$ cat config.mk
export PLATFORM = ihp-sg13g2
export DESIGN_NAME = layer_compositor_flat
export DESIGN_NICKNAME = d
export VERILOG_FILES = /design/src/rtl/layer_compositor_if.sv /design/src/rtl/layer_compositor.sv /design/src/flat_wrapper.sv
export SDC_FILE = /design/constraint.sdc
export NUM_CORES = 1
export LEC_CHECK = 0
export BUFFER_PORTS_ARGS = -buffer_cell sg13g2_buf_2
export CAP_MARGIN = 20
export CORE_MARGIN = 35
export CORE_UTILIZATION = 50
export CTS_BUF_LIST = sg13g2_buf_4 sg13g2_buf_8
export DETAILED_ROUTE_END_ITERATION = 12
export GPL_TIMING_DRIVEN = 1
export HOLD_SLACK_MARGIN = 0.02
export PLACE_DENSITY = 0.86
export SYNTH_ARGS = -nofsm -noshare
export SYNTH_HDL_FRONTEND = slang
export SYNTH_SLANG_ARGS = --single-unit
$ cat constraint.sdc
create_clock -name clk -period 1.35 [get_ports clk]
set_clock_uncertainty 0.05 [all_clocks]
set_input_delay 0 -clock clk [delete_from_list [all_inputs] [get_ports clk]]
set_output_delay 0 -clock clk [all_outputs]
set_load 0.05 [all_outputs]
$ cat src/rtl/layer_compositor_if.sv
// layer_compositor_if: pixel-side inputs and composited/overlap outputs of the layer compositor
// Signals: frame_start, pix_valid, layer_en, layer_mask, layer_rgb, bg_rgb (source -> compositor)
//          out_valid, out_rgb, out_layer, col_frame, hit_cnt, col_strobe (compositor -> sink)
// Modports: master = pixel source / result consumer, slave = compositor
interface layer_compositor_if #(
    parameter int NUM_LAYERS = 6,
    parameter int RGB_W = 12,
    parameter int CNT_W = 16
);
    localparam int LIDX_W = $clog2(NUM_LAYERS + 1);
    logic frame_start;
    logic pix_valid;
    logic [NUM_LAYERS-1:0] layer_en;
    logic [NUM_LAYERS-1:0] layer_mask;
    logic [NUM_LAYERS*RGB_W-1:0] layer_rgb;
    logic [RGB_W-1:0] bg_rgb;
    logic out_valid;
    logic [RGB_W-1:0] out_rgb;
    logic [LIDX_W-1:0] out_layer;
    logic [NUM_LAYERS-1:0] col_frame;
    logic [CNT_W-1:0] hit_cnt;
    logic col_strobe;
    modport master (
        output frame_start, pix_valid, layer_en, layer_mask, layer_rgb, bg_rgb,
        input out_valid, out_rgb, out_layer, col_frame, hit_cnt, col_strobe
    );
    modport slave (
        input frame_start, pix_valid, layer_en, layer_mask, layer_rgb, bg_rgb,
        output out_valid, out_rgb, out_layer, col_frame, hit_cnt, col_strobe
    );
endinterface

$ cat src/rtl/layer_compositor.sv
// layer_compositor: two-stage priority compositor of sprite layers over a background with per-frame overlap detection
// Ports: clk pixel clock; rst synchronous active-low reset;
//        bus (slave) carries pixel inputs and the composited colour/layer plus overlap report
module layer_compositor #(
    parameter int NUM_LAYERS = 6,
    parameter int RGB_W = 12,
    parameter logic [RGB_W-1:0] KEY_COLOR = '0,
    parameter int CNT_W = 16
) (
    input logic clk,
    input logic rst,
    layer_compositor_if.slave bus
);
    localparam int LIDX_W = $clog2(NUM_LAYERS + 1);
    logic [NUM_LAYERS-1:0] opq_in, opq, sticky, sticky_nxt;
    logic [NUM_LAYERS*RGB_W-1:0] rgb;
    logic [RGB_W-1:0] bg, win_rgb;
    logic [LIDX_W-1:0] win_idx;
    logic valid, hit;
    logic [CNT_W-1:0] run_cnt, cnt_nxt;
    always_comb begin
        opq_in = '0;
        for (int i = 0; i < NUM_LAYERS; i++)
            opq_in[i] = bus.layer_en[i] & bus.layer_mask[i] & (bus.layer_rgb[i*RGB_W +: RGB_W] != KEY_COLOR);
    end
    // scanning downward leaves the lowest opaque index as the winner
    always_comb begin
        win_rgb = bg;
        win_idx = LIDX_W'(NUM_LAYERS);
        for (int i = NUM_LAYERS - 1; i >= 0; i--)
            if (opq[i]) begin
                win_rgb = rgb[i*RGB_W +: RGB_W];
                win_idx = LIDX_W'(i);
            end
    end
    assign hit = valid && ($countones(opq) >= 2);
    assign sticky_nxt = hit ? sticky | opq : sticky;
    assign cnt_nxt = (hit && run_cnt != '1) ? run_cnt + 1'b1 : run_cnt;
    always_ff @(posedge clk) begin
        if (!rst) begin
            opq <= '0;
            rgb <= '0;
            bg <= '0;
            valid <= 1'b0;
            sticky <= '0;
            run_cnt <= '0;
            bus.out_valid <= 1'b0;
            bus.out_rgb <= '0;
            bus.out_layer <= '0;
            bus.col_frame <= '0;
            bus.hit_cnt <= '0;
            bus.col_strobe <= 1'b0;
        end else begin
            opq <= opq_in;
            rgb <= bus.layer_rgb;
            bg <= bus.bg_rgb;
            valid <= bus.pix_valid;
            bus.out_valid <= valid;
            bus.out_rgb <= valid ? win_rgb : '0;
            bus.out_layer <= valid ? win_idx : LIDX_W'(NUM_LAYERS);
            bus.col_strobe <= bus.frame_start;
            // the pixel sitting in stage 1 at frame_start still belongs to the closing frame
            if (bus.frame_start) begin
                bus.col_frame <= sticky_nxt;
                bus.hit_cnt <= cnt_nxt;
                sticky <= '0;
                run_cnt <= '0;
            end else begin
                sticky <= sticky_nxt;
                run_cnt <= cnt_nxt;
            end
        end
    end
endmodule

$ cat src/flat_wrapper.sv
// flat-port wrapper written by rule: the top's interface ports become plain ports
module layer_compositor_flat 
#(
    parameter int NUM_LAYERS = 6,
    parameter int RGB_W = 12,
    parameter logic [RGB_W-1:0] KEY_COLOR = '0,
    parameter int CNT_W = 16
)
  (clk, rst, bus_frame_start, bus_pix_valid, bus_layer_en, bus_layer_mask, bus_layer_rgb, bus_bg_rgb, bus_out_valid, bus_out_rgb, bus_out_layer, bus_col_frame, bus_hit_cnt, bus_col_strobe);
  layer_compositor_if #(.NUM_LAYERS(NUM_LAYERS), .RGB_W(RGB_W), .CNT_W(CNT_W)) bus_i ();
  input logic clk;
  input logic rst;
  input wire logic [$bits(bus_i.frame_start)-1:0] bus_frame_start;
  input wire logic [$bits(bus_i.pix_valid)-1:0] bus_pix_valid;
  input wire logic [$bits(bus_i.layer_en)-1:0] bus_layer_en;
  input wire logic [$bits(bus_i.layer_mask)-1:0] bus_layer_mask;
  input wire logic [$bits(bus_i.layer_rgb)-1:0] bus_layer_rgb;
  input wire logic [$bits(bus_i.bg_rgb)-1:0] bus_bg_rgb;
  output wire logic [$bits(bus_i.out_valid)-1:0] bus_out_valid;
  output wire logic [$bits(bus_i.out_rgb)-1:0] bus_out_rgb;
  output wire logic [$bits(bus_i.out_layer)-1:0] bus_out_layer;
  output wire logic [$bits(bus_i.col_frame)-1:0] bus_col_frame;
  output wire logic [$bits(bus_i.hit_cnt)-1:0] bus_hit_cnt;
  output wire logic [$bits(bus_i.col_strobe)-1:0] bus_col_strobe;
  assign bus_i.frame_start = bus_frame_start;
  assign bus_i.pix_valid = bus_pix_valid;
  assign bus_i.layer_en = bus_layer_en;
  assign bus_i.layer_mask = bus_layer_mask;
  assign bus_i.layer_rgb = bus_layer_rgb;
  assign bus_i.bg_rgb = bus_bg_rgb;
  assign bus_out_valid = bus_i.out_valid;
  assign bus_out_rgb = bus_i.out_rgb;
  assign bus_out_layer = bus_i.out_layer;
  assign bus_col_frame = bus_i.col_frame;
  assign bus_hit_cnt = bus_i.hit_cnt;
  assign bus_col_strobe = bus_i.col_strobe;
  layer_compositor #(.NUM_LAYERS(NUM_LAYERS), .RGB_W(RGB_W), .KEY_COLOR(KEY_COLOR), .CNT_W(CNT_W)) u_core (.clk(clk), .rst(rst), .bus(bus_i));
endmodule
Word level (Yosys, flattened, before mapping)
Index checks and enable logic that the tools add are counted.
Storage, ports and cells
  output and inout port bits: 39
  bits of input ports: 100
  logic and storage cells: 62
  bits in registers: 152
Cells by class
  reduce and logical (&&, ||, !) cells: 11
  add/subtract/negate cells: 6
  order comparisons: 1
  bitwise gates (word level): 15
  multiplexer cells: 15
  equal/unequal tests: 1
Operators with widths (number)
  12-bit two-way mux: 6
  12-bit nonzero test: 6
  32-bit adder: 2
  32-bit by 3-bit >= comparator with 1-bit output (second input constant): 1
  16-bit by 1-bit adder with 16-bit output (second input constant): 1
  16-bit two-way mux: 1
  16-bit != test (second input constant): 1
  3-bit two-way mux: 5
  1-bit bitwise AND: 12
  1-bit by 1-bit adder with 2-bit output: 3
  6-bit two-way mux: 1
  6-bit bitwise OR: 1
  2-bit two-way mux: 2
  3-bit OR reduction: 1
  1-bit logical AND: 2
  1-bit NOT: 2
  2-bit AND reduction: 1
  2-bit OR reduction: 1

Logic depth before layout (Yosys ltp)
Gate-level depths: netlist of the first run.
  depth in word-level cells: 7
  gate-level depth with buffers: 8
  depth with buffers taken out: 5

Worst setup path after synthesis of the first run
OpenSTA, ideal clock, no wires.
  path type: reg-to-reg
  start point: register u_core.run_cnt[1]
  end point: register u_core.run_cnt[14]
  buffers on the path: 2
  setup time: 0.118 ns
  slack: 0.015 ns
  cell stages (with the launch flop): 8
  period minus slack after synthesis: 1.335 ns
  arrival time: 1.167 ns
  required time: 1.182 ns
  path through: dfrbpq_1 buf_8 nand4_1 or2_1 buf_4 nor4_2 nand3_1 mux2_1
Between the ends
  cells in the longest elaborated chain, start to end: 3
  elaborated cells on any way between the ends: 4
RTL lines
  start: declaration: line layer_compositor.sv:20  | logic [CNT_W-1:0] run_cnt, cnt_nxt;
  start signal: assignment: line layer_compositor.sv:70  | run_cnt <= cnt_nxt;
  parallel branches: the longest is 2 deep, another holds 16-bit by 1-bit adder with 16-bit output
  16-bit two-way mux (*): line layer_compositor.sv:38  | assign cnt_nxt = (hit && run_cnt != '1) ? run_cnt + 1'b1 : run_cnt;
Mark *: on every way between the ends.
A chain may end at the register's enable or synchronous reset.

Worst setup path after layout of the first run
  start point: register u_core.opq[5]
  end point: register u_core.run_cnt[15]
Between the ends
  cells in the longest elaborated chain, start to end: 6
RTL lines
  start: declaration: line layer_compositor.sv:15  | logic [NUM_LAYERS-1:0] opq_in, opq, sticky, sticky_nxt;
  start signal: assignment: line layer_compositor.sv:54  | opq <= opq_in;
  1-bit by 1-bit adder with 2-bit output (implied by the code): line layer_compositor.sv:36  | assign hit = valid && ($countones(opq) >= 2);
  32-bit adder (implied by the code): line layer_compositor.sv:36
  32-bit by 3-bit >= comparator with 1-bit output: line layer_compositor.sv:36
  1-bit logical AND: line layer_compositor.sv:36
  1-bit logical AND: line layer_compositor.sv:38
  16-bit two-way mux: line layer_compositor.sv:38
Every way passes these cells.

==> results of run 1 <==
==> repair_timing <==
| action | 4_1_cts | 5_1_grt |
|---|---|---|
| pin swaps | 4 | 15 |
| resized for setup | 6 | 44 |
| setup buffers | 4 | 14 |
| setup endpoints to repair | 31 | 48 |
| hold endpoints to repair | 95 | 0 |
| hold buffers | 101 | 0 |
==> worst max-delay path, cell delays in order, from the launching register on <==
cell      delay [ns]
dfrbpq_2        0.20
buf_2           0.10
nor2_2          0.04
a221oi_1        0.22
or2_2           0.19
buf_2           0.09
buf_8           0.08
buf_8           0.07
nand4_1         0.16
a21oi_1         0.13
==> power by group <==
group / internal [mW] / switching, mW
sequential: 6.28 / 0.0497
combinational: 0.451 / 0.495
clock: 2.67 / 1.45
total: 9.40 / 2.00
==> cells by family (layout without fill, tap and decap cells) <==
kind of cell | Yosys count | in the layout
muxes | 16 | 16
DFF | 152 | 152
buffers and inverters | 89 | 451
other | 1 | 154
AOI/OAI and AO/OA | 137 | 137
and+or+nand+nor | 296 | 296
==> metal layers <==
| layer | up-vias | part of all wire [%] |
|---|---|---|
| Metal5 | - | 0.10 |
| Metal4 | 6 | 10 |
| Metal3 | 452 | 37 |
| Metal2 | 3359 | 53 |
| Metal1 | 3392 | - |
==> through the flow <==
step / setup WS [ns] / hold WS, ns
2_1_floorplan: 0.0149 / 0.0413
3_3_place_gp: 0.0438 / 0.108
3_5_place_dp: -0.0240 / 0.106
4_1_cts: 0.00343 / 0.0245
5_1_grt: -0.192 / 0.0382
6_report: -0.125 / 0.0459
==> area by class of cell <==
cell class	count	area [um2]	area share, %
diodes	2	10.9	0.0589
repair buffers	363	3970	21.5
clock buffers	49	1160	6.25
clock inverters	8	43.5	0.236
tie cells	152	1100	5.97
multi-input cells	449	4550	24.6
flip-flops and latches	152	7460	40.4
inverters	31	174	0.943
==> worst paths after layout <==
check / startpoint / end / slack (ns)
min: rst / u_core.bus.hit_cnt[1] / 0.05
min reg2reg: u_core.bus.hit_cnt[7] / u_core.bus.hit_cnt[7] / 0.24
max: u_core.opq[5] / u_core.run_cnt[15] / -0.12
max reg2reg: u_core.opq[5] / u_core.run_cnt[15] / -0.12
==> registers in the layout, indices dropped and copies added (netlist names), 6 cells and up <==
signal,cells
u_core.opq,6
u_core.bus.hit_cnt,16
u_core.bus.out_rgb,12
u_core.rgb,72
u_core.bus.col_frame,6
u_core.sticky,6
u_core.bg,12
u_core.run_cnt,16
==> cell usage after synthesis, drive strengths merged <==
cell type,count
and4,17
mux2,16
a21oi,62
and2,93
nand3b,2
o21ai,47
nand2b,16
or3,2
buf,58
dfrbpq,152
inv,31
tiehi,1
a22oi,3
or2,3
nor3,29
nand4,12
nor2,23
nor4,25
or4,1
and3,2
a21o,12
a221oi,13
nor2b,22
nand2,17
nand3,32
==> out/results.txt, run 1 <==
num rows: 41
Worst EP arrival: 1.59 ns
Max Freq: 678 MHz
commonest non-fill, non-tap cells in the layout: 158 x buf_2, 152 x tiehi, 142 x dfrbpq_1
Metal3 wire len: 13,700 um
fin worst setup slack: -0.125 ns
Startpoint Class: flop
Fin. Hold Viols: 0
Core Region: 24,500 um2
n_taps: 0
area of the mapped netlist: 12,600 um2
Max Slew Vio Count: 0
Final Core Density: 75.3%
Tmin final: 1.47 ns
nets: 1,298
hold depth: 4
Metal2 Use GR: 23.7%
Chip Height: 229 um
gr ovfl total: 0
wire per inst: 30.9 um
largest net degree at the start of global routing: 17
vias in the first global route: 6,797
setup TNS: -0.748 ns
GRT Metal3 Usage: 11.6%
CTS tree: done
Compound-Gate Fraction of Synth Area: 10.8%
main area contributors after synthesis: dfrbpq_1 59%, and2_1 6.7%, a21oi_1 4.5%
mux contribution to synthesized area: 2.31%
crit share post-route: 109%
I/O Buffers: 138
drt pass-1 iters: 5
Max clock buf depth: 3
vias per cell: 5.98
Placed Area: 15,300 um2
htree depth: 5
critical path data required time: 1.47 ns
drt total wl: 37,300 um
Worst-Margin Slew: 0.278 ns
#FFs+latches synth: 152
max_cap viols: 0
antenna-violating nets left: 0
drt initial violations: 633
Yosys top cell by area: dfrbpq_1
Cells after Synth: 691
Power Total: 11.4 mW
num ports: 139
fraction of synthesized cell area in xor and xnor cells: 0%
LEAKAGE: 549 nW
maximum VDD drop: 5040 uV
reg2reg path depth: 9
clock sinks: 152
gr busiest metal: Metal2
failing checks: fanout limit, setup timing
drt drc: 0
Metal4 Use GR: 1.32%
via count: 7,209
Fill cells: 923
Crit. End Element: flop
initial antenna violation count: 2
Initial Util: 51.3%
status: finished with violations
commonest non-fill, non-tap cell in the layout: buf_2
combinational family with the most area after synthesis: simple AND/OR/NAND/NOR gates
Syn Area/Cell: 18.2 um2
Area Growth Syn to Fin: 46.8%
Placer Congestion: 0.549
final cell count without fillers: 1,206
simple-gate share of the synthesized area: 22.5%
max-fanout violation count: 1
Routed Metal2 length: 19,600 um
Pwr per Cell Area: 617 nW/um2
Clock Tree Root: buf_8
number of CTS-inserted buffers: 49
chip width: 229 um
register area share after synthesis: 59.2%
placed cell count: 1,028
DP Wirelength: 23,100 um
RSZ-0062 raised after global routing: yes
Metal4 WL: 3850 um
global-route wire length before repair: 51,200 um
relative slew slack: 88.9%
area share of the largest cell type after synthesis: 59.2%
Synth warnings: 1
Final setup viols: 20
CP Max Fanout: 8
worst-skew pair later-pin latency: 0.31 ns
gr usage total: 8.79%
Worst Hold Class: input pin to flop
critical path class: flop to flop
clock-pin slew of the registers on the worst-case setup and hold paths: 0.03 ns
Design Area, Final: 18,500 um2
die area: 52,300 um2
Yosys cell types: 30
share of layout cells above drive strength 1: 20.5%
Note: power is estimated with default switching activity, not from simulation.
==> inputs of run 2 (changes only) <==
- CORE_ASPECT_RATIO: unset -> 0.5
==> run 2 against run 1 <==
The flow still finishes with violations (fanout limit, setup timing); total power is 3.1% higher; via count is 18% higher; fmax is 4.2% lower; core utilization is 5.0 points higher; final area is 3.0% higher; count of clock-buffer cells in the layout stayed put; cell count is 1.3% higher; non-clock buffer count is 18 higher; sequential cell count stayed put; worst setup slack worse by 0.065 ns; largest power group unchanged.
==> out/results.txt, run 2 (synthesis results as in run 1) <==
status: finished with violations
failing checks: fanout limit, setup timing
Regs by FF count: u_core.rgb: 72 flops, u_core.bus.hit_cnt: 16 flops, u_core.run_cnt: 16 flops
number of CTS-inserted buffers: 49 (unchanged)
fin worst setup slack: -0.190 ns (-0.0653 ns)
die area: 53,600 um2 (+2.6%)
Max clock buf depth: 3 (unchanged)
CP max-delay cell: dfrbpq_1
Worst path most repeated cell: buf_2
Clock Tree Root: buf_8
Area Growth Syn to Fin: 51.3%
clock-pin slew of the registers on the worst-case setup and hold paths: 0.03 ns (about the same)
gr ovfl total: 0 (unchanged)
critical path data required time: 1.47 ns (about the same)
Fin. Hold Viols: 0 (unchanged)
n_taps: 0 (unchanged)
chip width: 294 um (+29%)
gr usage total: 10.1% (+1.3 points)
commonest non-fill, non-tap cells in the layout: 169 x buf_2, 152 x tiehi, 143 x dfrbpq_1
CP Max Fanout: 8 (unchanged)
wire per inst: 41.1 um (+33%)
vias in the first global route: 7,527 (+11%)
drt initial violations: 1,058 (+67%)
Hold Worst Slack: 0.167 ns (+0.121 ns)
Placed Area: 15,300 um2 (unchanged)
RSZ-0062 raised after global routing: yes
Power Total: 11.8 mW (+3.1%)
CTS tree: done
num ports: 139 (unchanged)
initial antenna violation count: 0 (-2)
worst-skew pair later-pin latency: 0.31 ns (about the same)
Chip Height: 182 um (-20%)
share of layout cells above drive strength 1: 22.9% (+2.4 points)
commonest non-fill, non-tap cell in the layout: buf_2
Final Core Density: 80.3% (+5.0 points)
via count: 8,537 (+18%)
largest net degree at the start of global routing: 17 (unchanged)
I/O Buffers: 138 (unchanged)
LEAKAGE: 507 nW (-7.6%)
Worst Hold Class: input pin to flop
Max stage delay on crit path: 0.21 ns (about the same)
drt pass-1 iters: 5 (unchanged)
Core Region: 23,700 um2 (-3.4%)
DP Wirelength: 24,700 um (+6.8%)
clock sinks: 152 (unchanged)
global-route wire length before repair: 60,800 um (+19%)
max_cap viols: 0 (unchanged)
htree depth: 5 (unchanged)
critical path class: flop to flop
antenna-violating nets left: 0 (unchanged)
drt drc: 0 (unchanged)
Tmin final: 1.54 ns (+0.0653 ns)
Startpoint Class: flop
Crit. End Element: flop
Routed Metal2 length: 22,900 um (+17%)
top routing layer used: Metal5
Worst EP arrival: 1.66 ns (+0.07 ns)
Metal3 wire len: 17,900 um (+31%)
Largest Register: u_core.rgb
Max Freq: 649 MHz (-4.2%)
Max Slew Vio Count: 0 (unchanged)
Top Family by Delay on Critical Path: buffers and inverters
Design Area, Final: 19,000 um2 (+3.0%)
Pwr per Cell Area: 617 nW/um2 (about the same)
Final setup viols: 52 (+160%)
Largest register FFs: 72 (unchanged)
crit share post-route: 114% (+4.8 points)
num rows: 28 (-32%)
crit path cell chain: buf_2 -> nor2_1 -> a221oi_1 -> or2_1 -> buf_2 -> buf_8 -> buf_16 -> buf_1 -> nand3b_1 -> a21oi_1
ANT cells: 0 (-2)
Metal4 WL: 8780 um (+130%)
relative slew slack: 84.7% (-4.2 points)
max-fanout violation count: 1 (unchanged)
Initial Util: 53.1% (+1.8 points)
placed cell count: 1,023 (-0.49%)
maximum VDD drop: 6060 uV (+20%)
nets: 1,316 (+1.4%)
critical path buffer and inverter count: 5 (+1)
drt total wl: 50,200 um (+35%)
vias per cell: 6.99 (+17%)
Placer Congestion: 0.508 (-7.5%)
final cell count without fillers: 1,222 (+1.3%)
Worst-Margin Slew: 0.383 ns (+0.105 ns)
-- run 2: cell types whose count changed in the layout (fill, tap and decap cells not counted), moves of 3 or more --
cell	before	now
a21oi_1	58	54
a21oi_2	4	8
buf_1	93	78
buf_16	0	3
buf_2	158	169
buf_8	55	60
dlygate4sd3_1	101	113
nor3_1	24	17
nor3_2	5	12
nor4_1	23	19
nor4_2	2	6
-- run 2: area by class of cell --
cell class / instances / area [um2]
flip-flops and latches: 152 / 7460
fillers: 663 / 4680
multi-input cells: 449 / 4660
repair buffers: 381 / 4440
clock buffers: 49 / 1160
tie cells: 152 / 1100
inverters: 31 / 171
clock inverters: 8 / 43.5
-- run 2: worst reg2reg max path: cells and delay by family (launching register included) --
kind,cells,stage delay [ns]
buffers and inverters,5,0.50
flip-flops,1,0.21
AND/OR/NAND/NOR,3,0.36
AO/OA/AOI/OAI,2,0.29
-- run 2: through the flow --
| stage | setup TNS (ns) | setup slack [ns] |
|---|---|---|
| floorplan | 0 | 0.0149 |
| global placement | -0.00985 | -0.00598 |
| detailed placement | -0.683 | -0.0894 |
| CTS | -0.00406 | -0.00406 |
| global route | -6.39 | -0.251 |
| finish | -4.00 | -0.190 |
-- run 2: what timing repair did --
item	in CTS	in global routing
hold buffers	113	0
pin swaps	3	29
setup buffers	4	26
endpoints found under the hold margin	100	0
setup endpoints to repair	27	53
gates resized for setup	11	81
-- run 2: metal layers --
layer	up-vias	GRT usage [%]
Metal2	4005	27.1
Metal1	3428	-
Metal4	68	1.91
Metal3	1036	13.0
Metal5	-	0
-- run 2: path summary, 6_finish.rpt --
| path | start | endpoint | slack, ns | depth (start not counted) |
|---|---|---|---|---|
| min reg2reg | u_core.rgb[5] | u_core.bus.out_rgb[5] | 0.26 | 2 |
| max reg2reg | u_core.opq[1] | u_core.run_cnt[5] | -0.19 | 10 |
| max | u_core.opq[1] | u_core.run_cnt[5] | -0.19 | 10 |
| min | rst | u_core.bus.hit_cnt[14] | 0.17 | 5 |
-- run 2: where the power goes --
| part | internal (mW) | switching, mW |
|---|---|---|
| registers | 6.28 | 0.0705 |
| logic | 0.511 | 0.605 |
| clock network | 2.68 | 1.62 |
==> inputs of run 3 (changes only) <==
- ABC_AREA: unset -> 1
- PLACE_DENSITY: 0.86 -> 0.87
==> run 3 against run 2 <==
The flow finishes with violations (fanout limit); largest cell class unchanged; first-iteration DRC count down 24%; critical path type unchanged; via count shrank 20%; largest power group unchanged; clock power is 1% lower; register-to-register slack improved by 0.20 ns.
==> out/results.txt, run 3 <==
Synth warnings: 1 (unchanged)
area share of the largest cell type after synthesis: 64.0% (+4.8 points)
Cells after Synth: 672 (-2.7%)
CTS tree: done
Worst EP arrival: 1.45 ns (-0.21 ns)
Regs by FF count: u_core.rgb: 72 flops, u_core.bus.hit_cnt: 16 flops, u_core.run_cnt: 16 flops
Comb power frac: 6.7% (-2.8 points)
Yosys top cell by area: dfrbpq_1
gr usage total: 9.17% (-0.93 points)
final cell count without fillers: 1,150 (-5.9%)
register area share after synthesis: 64.0% (+4.8 points)
ANT cells: 0 (unchanged)
Initial Util: 52.9% (-0.15 points)
via count: 6,863 (-20%)
htree depth: 5 (unchanged)
Startpoint Class: flop
Max stage delay on crit path: 0.25 ns (+0.04 ns)
Worst path most repeated cell: buf_1
placed cell count: 977 (-4.5%)
Max clock buf depth: 3 (unchanged)
reg2reg path depth: 5 (-5)
commonest non-fill, non-tap cells in the layout: 154 x nand2_1, 152 x tiehi, 147 x buf_2
worst-skew pair later-pin latency: 0.31 ns (about the same)
Syn Area/Cell: 17.3 um2 (-4.9%)
clock-pin slew of the registers on the worst-case setup and hold paths: 0.03 ns (about the same)
#FFs+latches synth: 152 (unchanged)
failing checks: fanout limit
Routed Metal2 length: 19,800 um (-14%)
num ports: 139 (unchanged)
Placer Congestion: 0.522 (+2.7%)
drt pass-1 iters: 5 (unchanged)
Primary FF master, synth: dfrbpq_1
gr ovfl total: 0 (unchanged)
num rows: 27 (-3.6%)
min-delay src: bus_bg_rgb[2]
crit path cell chain: buf_1 -> nor2_1 -> buf_1 -> a22oi_1 -> a21oi_1
vias per cell: 5.97 (-15%)
global-route wire length before repair: 51,700 um (-15%)
Top Family by Delay on Critical Path: buffers and inverters
Max Freq: 748 MHz (+15%)
nets: 1,244 (-5.5%)
end of the worst register-to-register path: u_core.bus.out_rgb[6]
main area contributors after synthesis: dfrbpq_1 64%, nand2_1 9.9%, inv_1 5.8%
Worst Hold Class: input pin to flop
Flop pwr share: 55.7% (+1.7 points)
Sw Share: 18.1% (-1.4 points)
chip width: 286 um (-2.9%)
Fin. Hold Viols: 0 (unchanged)
Metal3 wire len: 12,800 um (-29%)
drt drc: 0 (unchanged)
vias in the first global route: 6,526 (-13%)
hold-critical path endpoint: u_core.bg[2]
die area: 50,800 um2 (-5.2%)
crit share post-route: 99.1% (-15 points)
Pwr per Cell Area: 660 nW/um2 (+6.9%)
Largest Register: u_core.rgb
commonest non-fill, non-tap cell in the layout: nand2_1
relative slew slack: 87.6% (+2.9 points)
LEAKAGE: 468 nW (-7.6%)
DP Wirelength: 20,900 um (-15%)
Area Growth Syn to Fin: 47.2%
part of the power in the clock network: 37.5% (+1.0 points)
Worst-Margin Slew: 0.311 ns (-0.0716 ns)
n_taps: 0 (unchanged)
R2R Setup Slk: 0.01 ns (+0.20 ns)
CP Max Fanout: 8 (unchanged)
max-fanout violation count: 1 (unchanged)
status: finished with violations
number of CTS-inserted buffers: 49 (unchanged)
wire per inst: 33.4 um (-19%)
Internal Power: 9.26 mW (-2.2%)
top-count cell post-synth: nand2_1
reg2reg start: u_core.opq[0]
hold depth: 4 (-1)
Crit. End Element: flop
area of the mapped netlist: 11,600 um2 (-7.6%)
Largest register FFs: 72 (unchanged)
RSZ-0062 raised after global routing: yes
share of layout cells above drive strength 1: 21.1% (-1.8 points)
Final Core Density: 77.9% (-2.4 points)
clock sinks: 152 (unchanged)
critical path data required time: 1.46 ns (about the same)
Metal4 WL: 5790 um (-34%)
largest net degree at the start of global routing: 17 (unchanged)
critical path buffer and inverter count: 2 (-3)
drt initial violations: 808 (-24%)
synth cell count leaders: 159 x nand2_1, 152 x dfrbpq_1, 123 x inv_1
initial antenna violation count: 0 (unchanged)
max_cap viols: 0 (unchanged)
antenna-violating nets left: 0 (unchanged)
Clock Tree Root: buf_8
Final setup viols: 0 (-100%)
Max Slew Vio Count: 0 (unchanged)
Core Region: 22,000 um2 (-7.3%)
maximum VDD drop: 13,700 uV (+130%)
Tmin final: 1.34 ns (-0.202 ns)
CP max-delay cell: buf_1
Psw: 2.04 mW (-11%)
drt total wl: 38,400 um (-24%)
critical path class: flop to flop
Chip Height: 178 um (-2.4%)
I/O Buffers: 138 (unchanged)
Yosys cell types: 28 (-6.7%)
run 3: changes by cell type after synthesis, sizes merged, moves of 29 or more:
cell   change
and2      -91
o21ai     -29
nand2    +152
buf       -29
inv       +93
a21oi     -38
run 3: worst reg2reg max path: cells and delay by family (launching register included):
kind                   cells  stage delay (ns)
AO/OA/AOI/OAI              2             0.27
AND/OR/NAND/NOR            1             0.24
flip-flops                 1             0.21
buffers and inverters      2             0.43
run 3: cell families (layout without fill, tap and decap cells):
family / after synthesis / in the layout / synth area share, %
compound gates: 66 / 66 / 5.51
buf+inv: 153 / 480 / 8.09
flops: 152 / 152 / 64.0
xor+xnor: 3 / 3 / 0.374
simple gates: 297 / 297 / 22.0
other cells: 1 / 152 / 0.0624
run 3: cell type report:
| cell class | instances | area, um2 |
|---|---|---|
| flip-flops and latches | 152 | 7470 |
| fillers | 755 | 4870 |
| repair buffers | 299 | 3390 |
| multi-input cells | 366 | 3290 |
| clock buffers | 49 | 1160 |
| tie cells | 152 | 1100 |
| inverters | 124 | 684 |
| clock inverters | 8 | 43.5 |
run 3: power by group through the flow:
| stage | combinational (mW) | sequential [mW] | clock (mW) |
|---|---|---|---|
| 2_1_floorplan | 0.232 | 6.35 | 0 |
| 3_3_place_gp | 0.449 | 6.33 | 0 |
| 3_5_place_dp | 0.465 | 6.33 | 0 |
| 4_1_cts | 0.656 | 6.28 | 4.10 |
| 5_1_grt | 0.805 | 6.30 | 4.40 |
| 6_report | 0.762 | 6.30 | 4.24 |
run 3: how the worst max path moves through the flow:
stage	start	end	slack [ns]	cells after the start
6_report	u_core.opq[0]	u_core.bus.out_rgb[6]	0.01	5
5_1_grt	u_core.opq[4]	u_core.bus.out_rgb[6]	-0.05	9
4_1_cts	rst	u_core.opq[5]	0.002	7
3_5_place_dp	u_core.run_cnt[4]	u_core.bus.hit_cnt[15]	0.01	10
3_3_place_gp	u_core.run_cnt[4]	u_core.bus.hit_cnt[15]	0.10	10
2_1_floorplan	u_core.run_cnt[4]	u_core.run_cnt[15]	0.18	9
run 3: through the flow:
step                area (um2)  total power [mW]  hold WS, ns  setup TNS [ns]  setup slack [ns]
finish                   17100              11.3        0.169               0            0.0122
global route             17100              11.5        0.150          -0.205           -0.0521
CTS                      16900              11.0        0.156               0           0.00243
detailed placement       14100              6.79        0.103               0            0.0132
global placement         14100              6.77       0.0978               0             0.102
floorplan                12700              6.58       0.0331               0             0.181
run 3: per-layer routing:
metal,up-vias,GRT usage (%),share of wire (%)
Metal1,3041,-,-
Metal5,-,0,0.057
Metal4,10,2.72,15
Metal2,3183,25.1,51
Metal3,629,10.8,33
run 3: timing repair:
action                                  in CTS  in global routing
hold buffers                               103                  0
endpoints found under the setup margin       4                 41
resized for setup                            0                 31
hold endpoints to repair                   103                  0
pin swaps                                    0                 11
setup buffers                                1                 12
cloned                                       0                  0
